This run uses the ASAP7 PDK with modified .lib files. The gates' delay, capacitance and power values were changed, so the results differ from those of the original ASAP7. The other PDK files (.lef, .gds, wire RC) are unchanged.

`src/rtl/bg_cmp_sched_if.sv`:
```
// Handshake and comparator-control bundle for the bandgap comparator scheduler.
// master: requester/comparator side; slave: the scheduler itself.
interface bg_cmp_sched_if #(
  parameter int unsigned NREQ = 4
) ();
  logic            pwrup;
  logic [NREQ-1:0] req;
  logic [NREQ-1:0] gnt;
  logic            done;
  logic            result;
  logic            marginal;
  logic            busy;
  logic            CMPO;
  logic [1:0]      c1;
  logic [1:0]      c2;
  logic            cmpZeroOffset;
  logic            cmpSwapInput;

  modport master (
    output pwrup, req, CMPO,
    input  gnt, done, result, marginal, busy, c1, c2, cmpZeroOffset, cmpSwapInput
  );

  modport slave (
    input  pwrup, req, CMPO,
    output gnt, done, result, marginal, busy, c1, c2, cmpZeroOffset, cmpSwapInput
  );
endinterface

```
`src/rtl/bg_cmp_sched.sv`:
```
// Round-robin scheduler of the shared bandgap comparator (zero, phi1, phi2, compare).
// Define CHOP_EN for a second, input-swapped compare pass that produces the marginal flag.
module bg_cmp_sched #(
  parameter int unsigned NREQ       = 4,
  parameter int unsigned ZERO_CYC   = 2,
  parameter int unsigned SETTLE_CYC = 2
) (
  input  logic           clk,
  input  logic           reset_n,
  bg_cmp_sched_if.slave  bus
);

  localparam int unsigned PW = $clog2(NREQ);
  localparam logic [1:0] PH_OFF = 2'd0;
  localparam logic [1:0] PH_CMP = 2'd1;
  localparam logic [1:0] PH_SMP = 2'd2;

  typedef enum logic [2:0] {
    S_IDLE,
    S_ZERO,
    S_PHI1,
    S_PHI2,
    S_CMP,
    S_DONE
  } state_e;

  state_e          state_q, state_d;
  logic [3:0]      cnt_q, cnt_d;
  logic [PW-1:0]   ptr_q, ptr_d;
  logic [PW-1:0]   gidx_q, gidx_d;
  logic [NREQ-1:0] gnt_q, gnt_d;
  logic [1:0]      c1_q, c1_d, c2_q, c2_d;
  logic            zero_q, zero_d;
  logic            done_q, done_d;
  logic            busy_q, busy_d;
  logic            result_q, result_d;
`ifdef CHOP_EN
  logic            pass_q, pass_d;
  logic            a_q, a_d;
  logic            swap_q, swap_d;
  logic            marginal_q, marginal_d;
`endif

  logic            found;
  logic [PW-1:0]   pick;
  logic [PW-1:0]   idx_c;
  int unsigned     slot;

  // First requester at or after the rr pointer, wrapping NREQ-1 -> 0.
  always_comb begin
    found = 1'b0;
    pick  = ptr_q;
    slot  = 0;
    idx_c = '0;
    for (int unsigned i = 0; i < NREQ; i++) begin
      slot = int'(ptr_q) + i;
      if (slot >= NREQ) slot = slot - NREQ;
      idx_c = PW'(slot);
      if (!found && bus.req[idx_c]) begin
        found = 1'b1;
        pick  = idx_c;
      end
    end
  end

  always_comb begin
    state_d  = state_q;
    cnt_d    = cnt_q;
    ptr_d    = ptr_q;
    gidx_d   = gidx_q;
    gnt_d    = gnt_q;
    result_d = result_q;
`ifdef CHOP_EN
    pass_d     = pass_q;
    a_d        = a_q;
    marginal_d = marginal_q;
`endif

    if (!bus.pwrup) begin
      state_d = S_IDLE;
      gnt_d   = '0;
`ifdef CHOP_EN
      pass_d  = 1'b0;
`endif
    end else begin
      unique case (state_q)
        S_IDLE: begin
          if (found) begin
            state_d     = S_ZERO;
            gidx_d      = pick;
            gnt_d       = '0;
            gnt_d[pick] = 1'b1;
            cnt_d       = 4'(ZERO_CYC - 1);
`ifdef CHOP_EN
            pass_d      = 1'b0;
`endif
          end
        end
        S_ZERO: begin
          if (cnt_q == '0) state_d = S_PHI1;
          else             cnt_d   = cnt_q - 4'd1;
        end
        S_PHI1: state_d = S_PHI2;
        S_PHI2: begin
          state_d = S_CMP;
          cnt_d   = 4'(SETTLE_CYC - 1);
        end
        S_CMP: begin
          if (cnt_q == '0) begin
`ifdef CHOP_EN
            if (!pass_q) begin
              state_d = S_PHI1;
              pass_d  = 1'b1;
              a_d     = bus.CMPO;
            end else begin
              state_d    = S_DONE;
              result_d   = a_q;
              marginal_d = (a_q == bus.CMPO);
            end
`else
            state_d  = S_DONE;
            result_d = bus.CMPO;
`endif
          end else begin
            cnt_d = cnt_q - 4'd1;
          end
        end
        S_DONE: begin
          state_d = S_IDLE;
          gnt_d   = '0;
          ptr_d   = (gidx_q == PW'(NREQ - 1)) ? '0 : gidx_q + 1'b1;
        end
        default: state_d = S_IDLE;
      endcase
    end

    // Control outputs are decoded from the next state so they are registered.
    c1_d   = PH_OFF;
    c2_d   = PH_OFF;
    zero_d = 1'b0;
    done_d = 1'b0;
    busy_d = (state_d != S_IDLE);
    unique case (state_d)
      S_ZERO: begin
        zero_d = 1'b1;
        c1_d   = PH_SMP;
        c2_d   = PH_SMP;
      end
      S_PHI1: c1_d = PH_SMP;
      S_PHI2: c2_d = PH_SMP;
      S_CMP: begin
        c1_d = PH_CMP;
        c2_d = PH_CMP;
      end
      S_DONE: done_d = 1'b1;
      default: ;
    endcase
`ifdef CHOP_EN
    swap_d = pass_d && (state_d == S_PHI1 || state_d == S_PHI2 || state_d == S_CMP);
`endif
  end

  always_ff @(posedge clk or negedge reset_n) begin
    if (!reset_n) begin
      state_q    <= S_IDLE;
      cnt_q      <= '0;
      ptr_q      <= '0;
      gidx_q     <= '0;
      gnt_q      <= '0;
      c1_q       <= '0;
      c2_q       <= '0;
      zero_q     <= 1'b0;
      done_q     <= 1'b0;
      busy_q     <= 1'b0;
      result_q   <= 1'b0;
`ifdef CHOP_EN
      pass_q     <= 1'b0;
      a_q        <= 1'b0;
      swap_q     <= 1'b0;
      marginal_q <= 1'b0;
`endif
    end else begin
      state_q    <= state_d;
      cnt_q      <= cnt_d;
      ptr_q      <= ptr_d;
      gidx_q     <= gidx_d;
      gnt_q      <= gnt_d;
      c1_q       <= c1_d;
      c2_q       <= c2_d;
      zero_q     <= zero_d;
      done_q     <= done_d;
      busy_q     <= busy_d;
      result_q   <= result_d;
`ifdef CHOP_EN
      pass_q     <= pass_d;
      a_q        <= a_d;
      swap_q     <= swap_d;
      marginal_q <= marginal_d;
`endif
    end
  end

  assign bus.gnt           = gnt_q;
  assign bus.done          = done_q;
  assign bus.result        = result_q;
  assign bus.busy          = busy_q;
  assign bus.c1            = c1_q;
  assign bus.c2            = c2_q;
  assign bus.cmpZeroOffset = zero_q;
`ifdef CHOP_EN
  assign bus.cmpSwapInput  = swap_q;
  assign bus.marginal      = marginal_q;
`else
  assign bus.cmpSwapInput  = 1'b0;
  assign bus.marginal      = 1'b0;
`endif

endmodule

```
`src/flat_wrapper.sv`:
```
// flat-port wrapper written by rule: the top's interface ports become plain ports
module bg_cmp_sched_flat 
#(
  parameter int unsigned NREQ       = 4,
  parameter int unsigned ZERO_CYC   = 2,
  parameter int unsigned SETTLE_CYC = 2
)
  (clk, reset_n, bus_pwrup, bus_req, bus_CMPO, bus_gnt, bus_done, bus_result, bus_marginal, bus_busy, bus_c1, bus_c2, bus_cmpZeroOffset, bus_cmpSwapInput);
  bg_cmp_sched_if #(.NREQ(NREQ)) bus_i ();
  input  logic clk;
  input  logic reset_n;
  input wire logic [$bits(bus_i.pwrup)-1:0] bus_pwrup;
  input wire logic [$bits(bus_i.req)-1:0] bus_req;
  input wire logic [$bits(bus_i.CMPO)-1:0] bus_CMPO;
  output wire logic [$bits(bus_i.gnt)-1:0] bus_gnt;
  output wire logic [$bits(bus_i.done)-1:0] bus_done;
  output wire logic [$bits(bus_i.result)-1:0] bus_result;
  output wire logic [$bits(bus_i.marginal)-1:0] bus_marginal;
  output wire logic [$bits(bus_i.busy)-1:0] bus_busy;
  output wire logic [$bits(bus_i.c1)-1:0] bus_c1;
  output wire logic [$bits(bus_i.c2)-1:0] bus_c2;
  output wire logic [$bits(bus_i.cmpZeroOffset)-1:0] bus_cmpZeroOffset;
  output wire logic [$bits(bus_i.cmpSwapInput)-1:0] bus_cmpSwapInput;
  assign bus_i.pwrup = bus_pwrup;
  assign bus_i.req = bus_req;
  assign bus_i.CMPO = bus_CMPO;
  assign bus_gnt = bus_i.gnt;
  assign bus_done = bus_i.done;
  assign bus_result = bus_i.result;
  assign bus_marginal = bus_i.marginal;
  assign bus_busy = bus_i.busy;
  assign bus_c1 = bus_i.c1;
  assign bus_c2 = bus_i.c2;
  assign bus_cmpZeroOffset = bus_i.cmpZeroOffset;
  assign bus_cmpSwapInput = bus_i.cmpSwapInput;
  bg_cmp_sched #(.NREQ(NREQ), .ZERO_CYC(ZERO_CYC), .SETTLE_CYC(SETTLE_CYC)) u_core (.clk(clk), .reset_n(reset_n), .bus(bus_i));
endmodule
```
`config.mk`:
```
export PLATFORM = asap7
export DESIGN_NAME = bg_cmp_sched_flat
export DESIGN_NICKNAME = d
export VERILOG_FILES = /design/src/rtl/bg_cmp_sched_if.sv /design/src/rtl/bg_cmp_sched.sv /design/src/flat_wrapper.sv
export SDC_FILE = /design/constraint.sdc
export NUM_CORES = 1
export LEC_CHECK = 0
export ABC_AREA = 0
export BUFFER_PORTS_ARGS = -buffer_cell BUFx3_ASAP7_75t_R
export CAP_MARGIN = 20
export CORE_MARGIN = 1.5
export CORE_UTILIZATION = 54
export CORNER = WC
export CTS_BUF_LIST = BUFx2_ASAP7_75t_R
export CTS_CLUSTER_DIAMETER = 50
export DETAILED_ROUTE_END_ITERATION = 6
export PLACE_DENSITY = 0.86
export SETUP_SLACK_MARGIN = 10.0
export SYNTH_ARGS = -nofsm -noshare
export SYNTH_HDL_FRONTEND = slang
export SYNTH_SLANG_ARGS = --single-unit
export WC_NLDM_LIB_FILES = /design/modified/asap7sc7p5t_AO_RVT_SS_nldm_211120.lib /design/modified/asap7sc7p5t_INVBUF_RVT_SS_nldm_220122.lib /design/modified/asap7sc7p5t_OA_RVT_SS_nldm_211120.lib /design/modified/asap7sc7p5t_SIMPLE_RVT_SS_nldm_211120.lib /design/modified/asap7sc7p5t_SEQ_RVT_SS_nldm_220123.lib
```
`constraint.sdc`:
```
# times in ps, capacitances in fF
create_clock -name clk -period 410 [get_ports clk]
set_input_delay 102.5 -clock clk [delete_from_list [all_inputs] [get_ports clk]]
set_output_delay 102.5 -clock clk [all_outputs]
set_load 10 [all_outputs]
```
`asap7_excerpts/config.mk`:
```
# Excerpt of asap7/config.mk
# A value set with ?= is a default, which the design's own settings replace.
export DONT_USE_CELLS          = *x1p*_ASAP7* *xp*_ASAP7*
export DONT_USE_CELLS          += SDF* ICG*
export MIN_ROUTING_LAYER       ?= M2
export MIN_CLK_ROUTING_LAYER   ?= M4
export MAX_ROUTING_LAYER       ?= M7
```
`asap7_excerpts/tech.lef`:
```
# Excerpt of asap7/lef/asap7_tech_1x_201209.lef
LAYER M2
  TYPE ROUTING ;
  DIRECTION HORIZONTAL ;
  WIDTH 0.018 ;
  PITCH 0.045 0.036 ;
END M2
LAYER M3
  TYPE ROUTING ;
  DIRECTION VERTICAL ;
  PITCH 0.036 ;
  WIDTH 0.018 ;
END M3
LAYER M4
  TYPE ROUTING ;
  DIRECTION HORIZONTAL ;
  PITCH 0.048 ;
  WIDTH 0.024 ;
END M4
LAYER M5
  TYPE ROUTING ;
  DIRECTION VERTICAL ;
  PITCH 0.048 ;
  WIDTH 0.024 ;
END M5
LAYER M6
  TYPE ROUTING ;
  DIRECTION HORIZONTAL ;
  PITCH 0.064 ;
  WIDTH 0.032 ;
END M6
LAYER M7
  TYPE ROUTING ;
  DIRECTION VERTICAL ;
  PITCH 0.064 ;
  WIDTH 0.032 ;
  TYPE ROUTING ;
  DIRECTION VERTICAL ;
END M7
# Excerpt of asap7/lef/asap7sc7p5t_28_R_1x_220121a.lef
SITE asap7sc7p5t
  CLASS CORE ;
  SIZE 0.054 BY 0.270 ;
END asap7sc7p5t
```
`asap7_excerpts/setRC.tcl`:
```
# Excerpt of asap7/setRC.tcl
# Resistance in kohm and capacitance in fF, per um of wire. Final timing uses extracted values instead.
set_layer_rc -layer M2 -resistance 4.62311E-02 -capacitance 1.84542E-01
set_layer_rc -layer M3 -resistance 3.63251E-02 -capacitance 1.53955E-01
set_layer_rc -layer M4 -resistance 2.03083E-02 -capacitance 1.89434E-01
set_layer_rc -layer M5 -resistance 1.93005E-02 -capacitance 1.71593E-01
set_layer_rc -layer M6 -resistance 1.18619E-02 -capacitance 1.76146E-01
set_layer_rc -layer M7 -resistance 1.25311E-02 -capacitance 1.47030E-01
set_wire_rc -signal -resistance 3.23151E-02 -capacitance 1.73323E-01
set_wire_rc -clock -resistance 5.13971E-02 -capacitance 1.44549E-01
```
`asap7_excerpts/modified/cells.lib`:
```
/* modified .lib: these are not the original PDK's values */
/* Excerpt of the modified library that the flow read. Cells: for some kinds of gate, the type with
   the most instances after synthesis. Some cells of the worst setup path after layout are included.
   Some of that path's arcs have their delay table, with only the index points near the path's slews
   and loads. Where several tables fit an arc's edges, the slowest sets its delay; tables that set
   no delay on this path are left out. The other tables are samples, cut to their first index
   points. Units and nominal conditions, the same in each file, are given once. Other cells,
   attributes and tables are omitted. */
/* /design/modified/asap7sc7p5t_AO_RVT_SS_nldm_211120.lib (modified) */
library (asap7sc7p5t_AO_RVT_SS_nldm_211120) {
  delay_model : table_lookup;
  capacitive_load_unit (1,ff);
  leakage_power_unit : "1pW";
  time_unit : "1ps";
  voltage_unit : "1V";
  nom_voltage : 0.63;
  lu_table_template (delay_template_7x7_x1) {
    variable_1 : input_net_transition;
    variable_2 : total_output_net_capacitance;
  }
  cell (AO21x1_ASAP7_75t_R) {
    area : 0.08748;
    leakage_power () {
      value : 1420.06;
    }
    pin (Y) {
      direction : output;
      function : "(A1 * A2) + (B)";
    }
    pin (A1) {
      direction : input;
      capacitance : 0.391025;
      rise_capacitance : 0.391025;
      fall_capacitance : 0.385366;
    }
    pin (A2) {
      direction : input;
      capacitance : 0.401472;
      rise_capacitance : 0.401291;
      fall_capacitance : 0.401472;
    }
    pin (B) {
      direction : input;
      capacitance : 0.402147;
      rise_capacitance : 0.399259;
      fall_capacitance : 0.402147;
    }
  }
  cell (AO222x2_ASAP7_75t_R) {
    area : 0.17496;
    pin (Y) {
      direction : output;
      function : "(A1 * A2) + (B1 * B2) + (C1 * C2)";
      timing () {
        related_pin : "B1";
        timing_sense : positive_unate;
        timing_type : combinational;
        when : "(A1 * !A2 * B2 * C1 * !C2)";
        cell_fall (delay_template_7x7_x1) {
          index_1 ("10, 20, 40");
          index_2 ("1.44, 2.88");
          values ( \
            "58.5949, 64.8448", \
            "60.5256, 66.7645", \
            "64.3394, 70.5841" \
          );
        }
      }
    }
    pin (A1) {
      direction : input;
      capacitance : 0.384463;
      rise_capacitance : 0.38148;
      fall_capacitance : 0.384463;
    }
    pin (A2) {
      direction : input;
      capacitance : 0.361792;
      rise_capacitance : 0.361792;
      fall_capacitance : 0.361;
    }
    pin (B1) {
      direction : input;
      capacitance : 0.382129;
      rise_capacitance : 0.378761;
      fall_capacitance : 0.382129;
    }
    pin (B2) {
      direction : input;
      capacitance : 0.349784;
      rise_capacitance : 0.349784;
      fall_capacitance : 0.348433;
    }
    pin (C1) {
      direction : input;
      capacitance : 0.41606;
      rise_capacitance : 0.41606;
      fall_capacitance : 0.415307;
    }
    pin (C2) {
      direction : input;
      capacitance : 0.383099;
      rise_capacitance : 0.383099;
      fall_capacitance : 0.378946;
    }
  }
  cell (AO22x1_ASAP7_75t_R) {
    area : 0.13122;
    pin (Y) {
      direction : output;
      function : "(A1 * A2) + (B1 * B2)";
      timing () {
        related_pin : "B1";
        timing_sense : positive_unate;
        timing_type : combinational;
        when : "(!A1 * A2 * B2)";
        cell_fall (delay_template_7x7_x1) {
          index_1 ("5, 10");
          index_2 ("0.72, 1.44, 2.88");
          values ( \
            "33.9747, 38.5947, 46.2957", \
            "35.1314, 39.7299, 47.4397" \
          );
        }
      }
    }
    pin (A1) {
      direction : input;
      capacitance : 0.264035;
      rise_capacitance : 0.264035;
      fall_capacitance : 0.262973;
    }
    pin (A2) {
      direction : input;
      capacitance : 0.289316;
      rise_capacitance : 0.287511;
      fall_capacitance : 0.289316;
    }
    pin (B1) {
      direction : input;
      capacitance : 0.281056;
      rise_capacitance : 0.281056;
      fall_capacitance : 0.27742;
    }
    pin (B2) {
      direction : input;
      capacitance : 0.30049;
      rise_capacitance : 0.30049;
      fall_capacitance : 0.30035;
    }
  }
}
/* /design/modified/asap7sc7p5t_INVBUF_RVT_SS_nldm_220122.lib (modified) */
library (asap7sc7p5t_INVBUF_RVT_SS_nldm_211120) {
  lu_table_template (delay_template_7x7_x1) {
    variable_1 : input_net_transition;
    variable_2 : total_output_net_capacitance;
  }
  power_lut_template (power_template_7x7_x1) {
    variable_1 : input_transition_time;
    variable_2 : total_output_net_capacitance;
  }
  cell (BUFx2_ASAP7_75t_R) {
    area : 0.0729;
    leakage_power () {
      value : 1414.43;
    }
    pin (Y) {
      direction : output;
      function : "A";
    }
    pin (A) {
      direction : input;
      capacitance : 0.420395;
      rise_capacitance : 0.420395;
      fall_capacitance : 0.420291;
    }
  }
  cell (BUFx3_ASAP7_75t_R) {
    area : 0.08748;
    pin (Y) {
      direction : output;
      function : "A";
      timing () {
        related_pin : "A";
        timing_sense : positive_unate;
        timing_type : combinational;
        cell_fall (delay_template_7x7_x1) {
          index_1 ("5, 10");
          index_2 ("2.88, 5.76, 11.52");
          values ( \
            "16.0672, 19.2954, 24.9782", \
            "16.9965, 20.2115, 25.9072" \
          );
        }
      }
    }
    pin (A) {
      direction : input;
      capacitance : 0.487797;
      rise_capacitance : 0.487754;
      fall_capacitance : 0.487797;
    }
  }
  cell (INVx1_ASAP7_75t_R) {
    area : 0.04374;
    leakage_power () {
      value : 742.516;
    }
    pin (Y) {
      direction : output;
      function : "!A";
      timing () {
        related_pin : "A";
        timing_sense : negative_unate;
        timing_type : combinational;
        cell_rise (delay_template_7x7_x1) {
          index_1 ("5, 10, 20");
          index_2 ("0.72, 1.44, 2.88");
          values ( \
            "8.94243, 13.161, 21.4908", \
            "10.535, 14.7826, 23.122", \
            "13.689, 18.0259, 26.384" \
          );
        }
      }
      internal_power () {
        related_pin : "A";
        rise_power (power_template_7x7_x1) {
          index_1 ("5, 10");
          index_2 ("0.72, 1.44");
          values ( \
            "0.10259, 0.104174", \
            "0.0996572, 0.101915" \
          );
        }
      }
    }
    pin (A) {
      direction : input;
      capacitance : 0.463013;
      rise_capacitance : 0.463013;
      fall_capacitance : 0.46249;
    }
  }
}
/* /design/modified/asap7sc7p5t_OA_RVT_SS_nldm_211120.lib (modified) */
library (asap7sc7p5t_OA_RVT_SS_nldm_211120) {
  lu_table_template (delay_template_7x7_x1) {
    variable_1 : input_net_transition;
    variable_2 : total_output_net_capacitance;
  }
  power_lut_template (power_template_7x7_x1) {
    variable_1 : input_transition_time;
    variable_2 : total_output_net_capacitance;
  }
  cell (OA21x2_ASAP7_75t_R) {
    area : 0.10206;
    leakage_power () {
      value : 2595.51;
    }
    pin (Y) {
      direction : output;
      function : "(A1 * B) + (A2 * B)";
      timing () {
        related_pin : "B";
        timing_sense : positive_unate;
        timing_type : combinational;
        when : "(A1 * !A2)";
        cell_rise (delay_template_7x7_x1) {
          index_1 ("20, 40");
          index_2 ("1.44, 2.88");
          values ( \
            "28.5428, 33.2358", \
            "32.5519, 37.2421" \
          );
        }
      }
      internal_power () {
        related_pin : "B";
        when : "(!A1 * A2)";
        rise_power (power_template_7x7_x1) {
          index_1 ("5, 10");
          index_2 ("1.44, 2.88");
          values ( \
            "0.108747, 0.113524", \
            "0.107225, 0.111834" \
          );
        }
      }
    }
    pin (A1) {
      direction : input;
      capacitance : 0.477095;
      rise_capacitance : 0.472748;
      fall_capacitance : 0.477095;
    }
    pin (A2) {
      direction : input;
      capacitance : 0.504919;
      rise_capacitance : 0.504919;
      fall_capacitance : 0.504195;
    }
    pin (B) {
      direction : input;
      capacitance : 0.494395;
      rise_capacitance : 0.494395;
      fall_capacitance : 0.488759;
    }
  }
}
/* /design/modified/asap7sc7p5t_SIMPLE_RVT_SS_nldm_211120.lib (modified) */
library (asap7sc7p5t_SIMPLE_RVT_SS_nldm_211120) {
  lu_table_template (delay_template_7x7_x1) {
    variable_1 : input_net_transition;
    variable_2 : total_output_net_capacitance;
  }
  cell (AND3x1_ASAP7_75t_R) {
    area : 0.08748;
    leakage_power () {
      value : 1040.38;
    }
    pin (Y) {
      direction : output;
      function : "(A * B * C)";
      timing () {
        related_pin : "A";
        timing_sense : positive_unate;
        timing_type : combinational;
        cell_rise (delay_template_7x7_x1) {
          index_1 ("5, 10");
          index_2 ("0.72, 1.44");
          values ( \
            "16.5051, 19.5077", \
            "17.1281, 20.113" \
          );
        }
      }
    }
    pin (A) {
      direction : input;
      capacitance : 0.362121;
      rise_capacitance : 0.36105;
      fall_capacitance : 0.362121;
    }
    pin (B) {
      direction : input;
      capacitance : 0.337348;
      rise_capacitance : 0.337348;
      fall_capacitance : 0.331309;
    }
    pin (C) {
      direction : input;
      capacitance : 0.336826;
      rise_capacitance : 0.336826;
      fall_capacitance : 0.329621;
    }
  }
  cell (NAND2x1_ASAP7_75t_R) {
    area : 0.08748;
    leakage_power () {
      value : 1070.89;
    }
    pin (Y) {
      direction : output;
      function : "(!A) + (!B)";
    }
    pin (A) {
      direction : input;
      capacitance : 0.906401;
      rise_capacitance : 0.906401;
      fall_capacitance : 0.874572;
    }
    pin (B) {
      direction : input;
      capacitance : 0.905955;
      rise_capacitance : 0.905865;
      fall_capacitance : 0.905955;
    }
  }
  cell (NAND2x2_ASAP7_75t_R) {
    area : 0.1458;
    pin (Y) {
      direction : output;
      function : "(!A) + (!B)";
      timing () {
        related_pin : "A";
        timing_sense : negative_unate;
        timing_type : combinational;
        cell_rise (delay_template_7x7_x1) {
          index_1 ("20, 40, 80");
          index_2 ("1.44, 2.88");
          values ( \
            "17.5368, 21.7008", \
            "23.4123, 28.2136", \
            "31.4555, 38.0662" \
          );
        }
      }
    }
    pin (A) {
      direction : input;
      capacitance : 1.7554;
      rise_capacitance : 1.7554;
      fall_capacitance : 1.69572;
    }
    pin (B) {
      direction : input;
      capacitance : 1.87273;
      rise_capacitance : 1.87273;
      fall_capacitance : 1.87047;
    }
  }
  cell (NOR2x1_ASAP7_75t_R) {
    area : 0.08748;
    leakage_power () {
      value : 879.144;
    }
    pin (Y) {
      direction : output;
      function : "(!A * !B)";
      timing () {
        related_pin : "A";
        timing_sense : negative_unate;
        timing_type : combinational;
        cell_rise (delay_template_7x7_x1) {
          index_1 ("5, 10, 20");
          index_2 ("0.72, 1.44, 2.88");
          values ( \
            "10.598, 14.132, 21.1231", \
            "11.8384, 15.3987, 22.4184", \
            "13.9857, 17.5726, 24.635" \
          );
        }
      }
    }
    pin (A) {
      direction : input;
      capacitance : 0.817978;
      rise_capacitance : 0.79439;
      fall_capacitance : 0.817978;
    }
    pin (B) {
      direction : input;
      capacitance : 0.831419;
      rise_capacitance : 0.831419;
      fall_capacitance : 0.82992;
    }
  }
  cell (OR2x2_ASAP7_75t_R) {
    area : 0.08748;
    pin (Y) {
      direction : output;
      function : "(A) + (B)";
      timing () {
        related_pin : "A";
        timing_sense : positive_unate;
        timing_type : combinational;
        cell_fall (delay_template_7x7_x1) {
          index_1 ("5, 10, 20, 40");
          index_2 ("1.44, 2.88");
          values ( \
            "18.8055, 21.5677", \
            "19.5368, 22.3135", \
            "20.8883, 23.6641", \
            "23.4702, 26.2284" \
          );
        }
      }
    }
    pin (A) {
      direction : input;
      capacitance : 0.350045;
      rise_capacitance : 0.343836;
      fall_capacitance : 0.350045;
    }
    pin (B) {
      direction : input;
      capacitance : 0.360248;
      rise_capacitance : 0.360248;
      fall_capacitance : 0.359503;
    }
  }
  cell (OR3x1_ASAP7_75t_R) {
    area : 0.08748;
    leakage_power () {
      value : 624.905;
    }
    pin (Y) {
      direction : output;
      function : "(A) + (B) + (C)";
    }
    pin (A) {
      direction : input;
      capacitance : 0.406392;
      rise_capacitance : 0.406392;
      fall_capacitance : 0.405845;
    }
    pin (B) {
      direction : input;
      capacitance : 0.378068;
      rise_capacitance : 0.373189;
      fall_capacitance : 0.378068;
    }
    pin (C) {
      direction : input;
      capacitance : 0.378454;
      rise_capacitance : 0.371843;
      fall_capacitance : 0.378454;
    }
  }
  cell (TIEHIx1_ASAP7_75t_R) {
    area : 0.04374;
    leakage_power () {
      value : 0.857675;
    }
    pin (H) {
      direction : output;
      function : "1";
    }
  }
  cell (XNOR2x2_ASAP7_75t_R) {
    area : 0.16038;
    leakage_power () {
      value : 1869.58;
    }
    pin (Y) {
      direction : output;
      function : "(A * B) + (!A * !B)";
      timing () {
        related_pin : "A";
        timing_sense : positive_unate;
        timing_type : combinational;
        when : "B";
        cell_rise (delay_template_7x7_x1) {
          index_1 ("5, 10, 20");
          index_2 ("1.44, 2.88, 5.76");
          values ( \
            "19.3355, 22.9039, 29.0695", \
            "20.138, 23.7076, 29.8738", \
            "21.7195, 25.2826, 31.4507" \
          );
        }
      }
    }
    pin (A) {
      direction : input;
      capacitance : 0.676643;
      rise_capacitance : 0.676033;
      fall_capacitance : 0.676643;
    }
    pin (B) {
      direction : input;
      capacitance : 0.644093;
      rise_capacitance : 0.644093;
      fall_capacitance : 0.580236;
    }
  }
}
/* /design/modified/asap7sc7p5t_SEQ_RVT_SS_nldm_220123.lib (modified) */
library (asap7sc7p5t_SEQ_RVT_SS_nldm_220123) {
  lu_table_template (delay_template_7x7) {
    variable_1 : input_net_transition;
    variable_2 : total_output_net_capacitance;
  }
  power_lut_template (passive_power_template_7x1) {
    variable_1 : input_transition_time;
  }
  cell (DFFASRHQNx1_ASAP7_75t_R) {
    area : 0.37908;
    leakage_power () {
      value : 2722.99;
    }
    pin (QN) {
      direction : output;
      function : "IQN";
      timing () {
        related_pin : "CLK";
        timing_sense : non_unate;
        timing_type : rising_edge;
        cell_rise (delay_template_7x7) {
          index_1 ("5, 10");
          index_2 ("0.72, 1.44, 2.88");
          values ( \
            "38.4597, 42.6064, 49.4824", \
            "39.3991, 43.5533, 50.4274" \
          );
        }
      }
    }
    pin (CLK) {
      direction : input;
      capacitance : 0.399263;
      rise_capacitance : 0.399263;
      fall_capacitance : 0.398724;
      internal_power () {
        when : "(!D * !RESETN * !SETN * !QN)";
        rise_power (passive_power_template_7x1) {
          index_1 ("5, 10");
          values ( \
            "0.220759, 0.219124" \
          );
        }
      }
    }
    pin (D) {
      direction : input;
      capacitance : 0.485586;
      rise_capacitance : 0.485586;
      fall_capacitance : 0.479958;
    }
    pin (RESETN) {
      direction : input;
      capacitance : 0.647703;
      rise_capacitance : 0.647703;
      fall_capacitance : 0.644981;
    }
    pin (SETN) {
      direction : input;
      capacitance : 0.944297;
      rise_capacitance : 0.944297;
      fall_capacitance : 0.943828;
    }
    ff (IQN,IQNN) {
      clear : "!SETN";
      clocked_on : "CLK";
      next_state : "!D";
      preset : "!RESETN";
    }
  }
}
```
The following results are with the modified .lib, not the original.
; After elaboration in Yosys (flattened, before gate mapping)
; Index checks and enable logic that the tools add are counted.
[word_totals]
regBits = 23
in_bits = 8
output_inout_bits = 14
wordCells = 102
[op_classes]
add_sub_neg = 9
n_lt_le_gt_ge = 10
eq_ne = 15
n_mux = 38
n_reduce_logical = 19
[ops]
columns = operator, count
row1 = two-way mux 2 bit, 9
row2 = two-way mux 4 bit, 4
row3 = "< comparator 2 x 3 -> 1 bit, second input constant", 5
row4 = one-hot mux 3 bit (5 select lines), 1
row5 = "== test 3 x 2 -> 1 bit, second input constant", 4
row6 = "== test 3 bit, second input constant", 4
row7 = two-way mux 3 bit, 4
row8 = one-hot mux 4 bit (3 select lines), 1
row9 = two-way mux 1 bit, 11
row10 = ">= comparator 3 bit, second input constant", 3
row11 = binary-select mux 1 bit (select 2 bit), 4
row12 = one-hot mux 2 bit (2 select lines), 2
row13 = one-hot mux 4 bit (2 select lines), 1
row14 = "subtractor 2 x 1 -> 2 bit, second input constant", 4
row15 = "adder 2 x 2 -> 3 bit, second input constant", 2
row16 = "== test 3 x 1 -> 1 bit, second input constant", 2
row17 = AND reduction 3 bit, 2
row18 = nonzero test 3 bit, 2
row19 = OR reduction 2 bit, 3
row20 = logical AND 1 bit, 4
row21 = logical NOT 4 bit, 1
row22 = AND reduction 2 bit, 2
row23 = AND reduction 4 bit, 1
row24 = "subtractor 4 x 1 -> 4 bit, second input constant", 1
row25 = 12 further kinds, 14

; Depth between registers and ports, before layout
[logic_depth]
word_depth = 21
depth_mapped = 6
mapped_depth_nobuf = 5

; Worst setup path after synthesis
; Ideal clock, no wire load.
[synth_path]
kind = input-to-reg
from = input port bus_req[2]
to = register u_core.zero_q, in the netlist u_core.bus.cmpZeroOffset
setup_ps = 4.9
arrival_ps = 274.7
required_ps = 405.1
setup_slack_ps = 130.4
cell_stages = 5
n_path_buf = 1
path_cell_list = OR4x1 > OA211x2 > AO21x1 > OA211x2 > BUFx6f
[synth_between]
elab_chain_len = 17
word_cells_on_any_way = 23
[synth_lines]
columns = item, line
row1 = start: declaration, flat_wrapper.sv:13  ; input wire logic [$bits(bus_i.req)-1:0] bus_req;
row2 = binary-select mux 1 bit (select 2 bit), bg_cmp_sched.sv:59  ; if (!found && bus.req[idx_c]) begin
row3 = two-way mux 1 bit (not written as such), bg_cmp_sched.sv:59
row4 = two-way mux 1 bit, bg_cmp_sched.sv:59
row5 = logical NOT 1 bit, bg_cmp_sched.sv:59
row6 = logical AND 1 bit, bg_cmp_sched.sv:59
row7 = two-way mux 1 bit, bg_cmp_sched.sv:59
row8 = logical NOT 1 bit, bg_cmp_sched.sv:59
row9 = logical AND 1 bit, bg_cmp_sched.sv:59
row10 = (+2 left out), n/a
row11 = logical AND 1 bit, bg_cmp_sched.sv:59
row12 = two-way mux 1 bit *, bg_cmp_sched.sv:59
row13 = two-way mux 3 bit *, bg_cmp_sched.sv:88  ; if (found) begin
row14 = one-hot mux 3 bit (5 select lines) *, bg_cmp_sched.sv:86  ; unique case (state_q)
row15 = two-way mux 3 bit *, bg_cmp_sched.sv:79  ; if (!bus.pwrup) begin
row16 = == test 3 x 1 -> 1 bit *, bg_cmp_sched.sv:143  ; unique case (state_d)
row17 = two-way mux 1 bit *, bg_cmp_sched.sv:143
row18 = net u_core.zero_d, bg_cmp_sched.sv:33  ; logic zero_q, zero_d;
row19 = end signal: assignment, bg_cmp_sched.sv:190  ; zero_q <= zero_d;
row20 = end: declaration, bg_cmp_sched.sv:33
; The timed path passes the listed nets; every way through them passes the cells marked *. The select of a mux whose other input is x is not followed.
; A chain may end at the register's enable or synchronous reset.

; Worst setup path in the final report
[layout_path]
from = input port bus_req[0]
to = register u_core.gidx_q[0]
[layout_between]
elab_chain_len = 13
word_cells_on_any_way = 23
[layout_lines]
columns = item, line
row1 = binary-select mux 1 bit (select 2 bit), bg_cmp_sched.sv:59
row2 = two-way mux 1 bit (not written as such), bg_cmp_sched.sv:59
row3 = two-way mux 1 bit, bg_cmp_sched.sv:59
row4 = logical NOT 1 bit, bg_cmp_sched.sv:59
row5 = logical AND 1 bit, bg_cmp_sched.sv:59
row6 = two-way mux 1 bit, bg_cmp_sched.sv:59
row7 = logical NOT 1 bit, bg_cmp_sched.sv:59
row8 = logical AND 1 bit, bg_cmp_sched.sv:59
row9 = two-way mux 1 bit, bg_cmp_sched.sv:59
row10 = logical NOT 1 bit, bg_cmp_sched.sv:59
row11 = logical AND 1 bit, bg_cmp_sched.sv:59
row12 = two-way mux 1 bit, bg_cmp_sched.sv:59
row13 = AND reduction 3 bit (no source line), n/a
row14 = end signal: assignment, bg_cmp_sched.sv:186  ; gidx_q <= gidx_d;
row15 = end: declaration, bg_cmp_sched.sv:30  ; logic [PW-1:0] gidx_q, gidx_d;
; Several ways; a longest one is shown, not always the timed one. The select of a mux whose other input is x is not followed.

; The excerpt's cells in the synthesized netlist
[synth_cell_usage]
columns = cell, count, area_um2
row1 = INVx1, 23, 1.006
row2 = DFFASRHQNx1, 22, 8.340
row3 = OA21x2, 12, 1.225
row4 = BUFx2, 11, 0.802
row5 = AO21x1, 9, 0.787
row6 = AND3x1, 8, 0.700
row7 = NAND2x1, 8, 0.700
row8 = OR3x1, 8, 0.700
row9 = OR2x2, 5, 0.437
row10 = AO22x1, 3, 0.394
row11 = NOR2x1, 3, 0.262
row12 = AO222x2, 1, 0.175
row13 = XNOR2x2, 1, 0.160
row14 = NAND2x2, 1, 0.146
row15 = TIEHIx1, 1, 0.044
row16 = other types (13), 28, 3.135
row17 = all cells, 144, 19.012

; Worst setup path after layout, arc by arc
; Loads are pin plus wire capacitance. Wire resistance can move a delay away from a plain table lookup.
[layout_launch]
kind = input-to-reg
input_arrival_ps = 102.5
[layout_path_arcs]
columns = cell, arc, edges, wire_delay_in_ps, input_slew_ps, output_load_fF, cell_delay_ps
row1 = BUFx3, A to Y, fall to fall, 0.0, 0.1, 3.17, 15.4
row2 = OR2x2, A to Y, fall to fall, 0.2, 10.5, 0.46, 17.7
row3 = AO22x1, B1 to Y, fall to fall, 0.0, 6.7, 0.59, 33.5
row4 = AO222x2, B1 to Y, fall to fall, 0.1, 14.6, 2.19, 62.7
row5 = NAND2x2, A to Y, fall to rise, 0.2, 26.8, 2.78, 23.6
row6 = OA21x2, B to Y, rise to rise, 0.2, 27.9, 0.54, 27.2
[layout_capture]
arrival_ps = 283.2
required_ps = 429.6
setup_slack_ps = 146.3

The following results are with the modified .lib, not the original.
==> key figures <==
Timing
  • Max Freq: 3790 MHz
  • Setup TNS: 0 ps
  • Slew @ Worst Pin: 71.3 ps
  • Clock skew: 2.89 ps
  • Final setup vio count: 0
  • Max transition margin: 77.7%
  • Fin crit share: 64.3%
  • Final Hold Vio Count: 0
  • Max Slew Vio Count: 0
  • Unrepaired setup endpoints after global routing: no
  • Fin crit period: 264 ps

Synthesis
  • Cell accounting for the most synthesized area: DFFASRHQNx1
  • YS warnings: 1
  • Most frequent cells after synthesis: INVx1, DFFASRHQNx1, OA21x2
  • Most used flip-flop cell after synthesis: DFFASRHQNx1
  • Post-synth ARST share: 100%
  • Yosys reg bits: 22
  • Synth top area share: 43.9%
  • Synth area leaders: DFFASRHQNx1, OA21x2, INVx1
  • Top-count cell post-synth: INVx1
  • Library cells used by synthesis: 28
  • Avg Inst Size Synth: 0.132 µm²
  • Seq/Total Area, Yosys: 43.9%
  • Cells after Synth: 144
  • Mapped cell area: 19.0 µm²

Die
  • Die area: 79.8 µm²
  • Core area: 33.4 µm²
  • Die Span Y: 8.93 µm
  • Cell Rows: 21
  • Starting density of the core: 57.0%
  • Die W: 8.93 µm
  • Top Ports: 22

Placement
  • Placer congestion estimate: 0.478
  • Half-perimeter wire length after placement: 251 µm
  • Inst Count DP: 215
  • Port bufs: 19

Clock tree
  • Total setup buffers inserted after CTS: 0
  • Clock Pin Slew Worst Setup and Hold Paths: 28 ps
  • Worst-Skew Late Latency: 36 ps
  • CTS Root Cell: BUFx2
  • CTS max path bufs: 2
  • CTS resizes: 0
  • CTS tree: done
  • Number of clock sinks: 22
  • CTS Hold Bufs: 0
  • CTS buffer count: 3
  • Htree depth: 1

Layout
  • Share of cells above drive strength 1: 30.1%
  • Final #Nets: 186
  • Fin cells: 218
  • Ant. Diodes: 0
  • Area grow syn2layout: 16.4%
  • Layout filler cell count: 185

Route
  • Vias per inst: 5.84
  • Via Count: 1273
  • Final wirelength: 308 µm
  • DRT antenna net count: 0
  • WL per Instance: 1.41 µm
  • Violation count after the first detailed-route iteration: 52
  • # DRC: 0
  • First-pass iteration count of the detailed router: 3

Run
  • Max-cap violation count: 0

Worst setup path
  • Reg2Reg Depth: 5
  • Max FO, Critical Path: 6
  • Max incr delay on CP: 63 ps
  • Endpoint type of the worst setup path: register
  • CP cell instances: BUFx3, OR2x2, AO22x1, AO222x2, NAND2x2, OA21x2
  • Critical path type: in -> reg
  • Worst EP required: 430 ps
  • Reg-to-reg slack, setup: 161 ps
  • Worst Setup SP: bus_req[0]
  • Slowest CP cell: AO222x2
  • Crit path DAT: 283 ps
  • WP buf/inv: 1
  • R2R Path Start: u_core.state_q[2]
  • CP Launch Type: primary input
  • Worst r2r dst: u_core.bus.cmpZeroOffset
  • Cell family with most CP delay: compound AO/OA/AOI/OAI gates

Worst hold path
  • Hold EP: u_core.bus.gnt[1]
  • Hold Crit Class: reg -> reg
  • Hold Path Origin: u_core.bus.gnt[1]
  • WHS Path Cells: 1

GRT
  • All-Layer GR Usage: 5.01%
  • First-pass GRT wire length: 520 µm
  • Global route overflow: 0
  • Largest net degree at the start of global routing: 23
  • Vias in the first global route: 1246

Power
  • Pwr/cell area: 7290 nW/µm²
  • Max VDD drop: 5.17 mV
  • Lkg Pwr: 0.171 µW

Status
  • Run status: finished, final reports clean
-- routing by layer --
metal  vias to the layer above  routed length, µm  global-route usage, %
M7                           -                  0                      0
M5                           0                 12                   1.87
M1                         512                  -                      -
M6                           0                  0                      0
M3                          69                161                   11.0
M2                         679                111                   10.1
M4                          13                 24                   1.46
-- through the flow --
stage	total power, µW	utilization (%)	worst slack (ps)	instance area, µm²	hold WS [ps]
3_5_place_dp	143	65.7	110	21.9	42.5
2_1_floorplan	134	-	130	20.0	40.7
4_1_cts	162	66.3	148	22.1	42.1
3_3_place_gp	142	65.7	114	21.9	42.8
5_1_grt	168	66.3	147	22.1	43.7
6_report	161	66.3	146	22.1	41.8
-- where the power goes --
part / total, µW / leakage, µW / internal [µW] / switching [µW]
sequential: 67.5 / 0.0337 / 55.9 / 11.5
combinational: 74.9 / 0.135 / 35.3 / 39.4
clock: 19.1 / 0.00212 / 6.66 / 12.4
-- registers in the layout, indices dropped and copies added, names as in the netlist --
name                      flops
u_core.bus.busy               1
u_core.bus.c1                 2
u_core.bus.c2                 1
u_core.bus.cmpZeroOffset      1
u_core.bus.done               1
u_core.bus.gnt                4
u_core.bus.result             1
u_core.cnt_q                  4
u_core.gidx_q                 2
u_core.ptr_q                  2
u_core.state_q                3
-- final cells by class --
type | count | area, µm² | share of cell area (%)
well taps | 42 | 1.22 | 5.53
flip-flops and latches | 22 | 8.34 | 37.7
multi-input cells | 84 | 8.57 | 38.7
repair buffers | 19 | 1.66 | 7.51
clock buffers | 3 | 0.219 | 0.988
inverters | 24 | 1.06 | 4.81
tie cells | 24 | 1.05 | 4.74
-- cells in the final DEF (no fill, tap or decap) --
master,n
OR3x1,8
AND4x1,2
OR2x2,5
BUFx2,3
AND2x2,6
AND3x1,8
OAI21x1,2
NOR3x1,1
AO21x1,9
XNOR2x2,1
AO222x2,1
XOR2x2,1
NOR2x1,3
NAND2x2,1
AO32x1,1
OR4x1,2
AOI21x1,3
NAND2x1,8
OA211x2,3
OA21x2,12
TIEHIx1,22
INVx1,23
TIELOx1,2
DFFASRHQNx1,22
INVx2,1
AO22x1,3
OAI22x1,4
BUFx3,19
-- kinds of logic (layout without fill, tap and decap cells) --
logic type,after synthesis,after routing,synth area share (%)
AND/OR/NAND/NOR,44,44,21.2
flip-flops,22,22,43.9
buffers and inverters,36,46,10.6
AO/OA/AOI/OAI,38,38,22.2
other,2,24,0.460
XOR/XNOR,2,2,1.69
-- worst max path at each step --
stage,endpoint,cells past startpoint
detailed placement,u_core.gidx_q[0],6
global route,u_core.gidx_q[0],6
global placement,u_core.gidx_q[0],6
finish,u_core.gidx_q[0],6
floorplan,u_core.bus.cmpZeroOffset,5
CTS,u_core.gidx_q[0],6
Power figures use the tool's default switching activity.
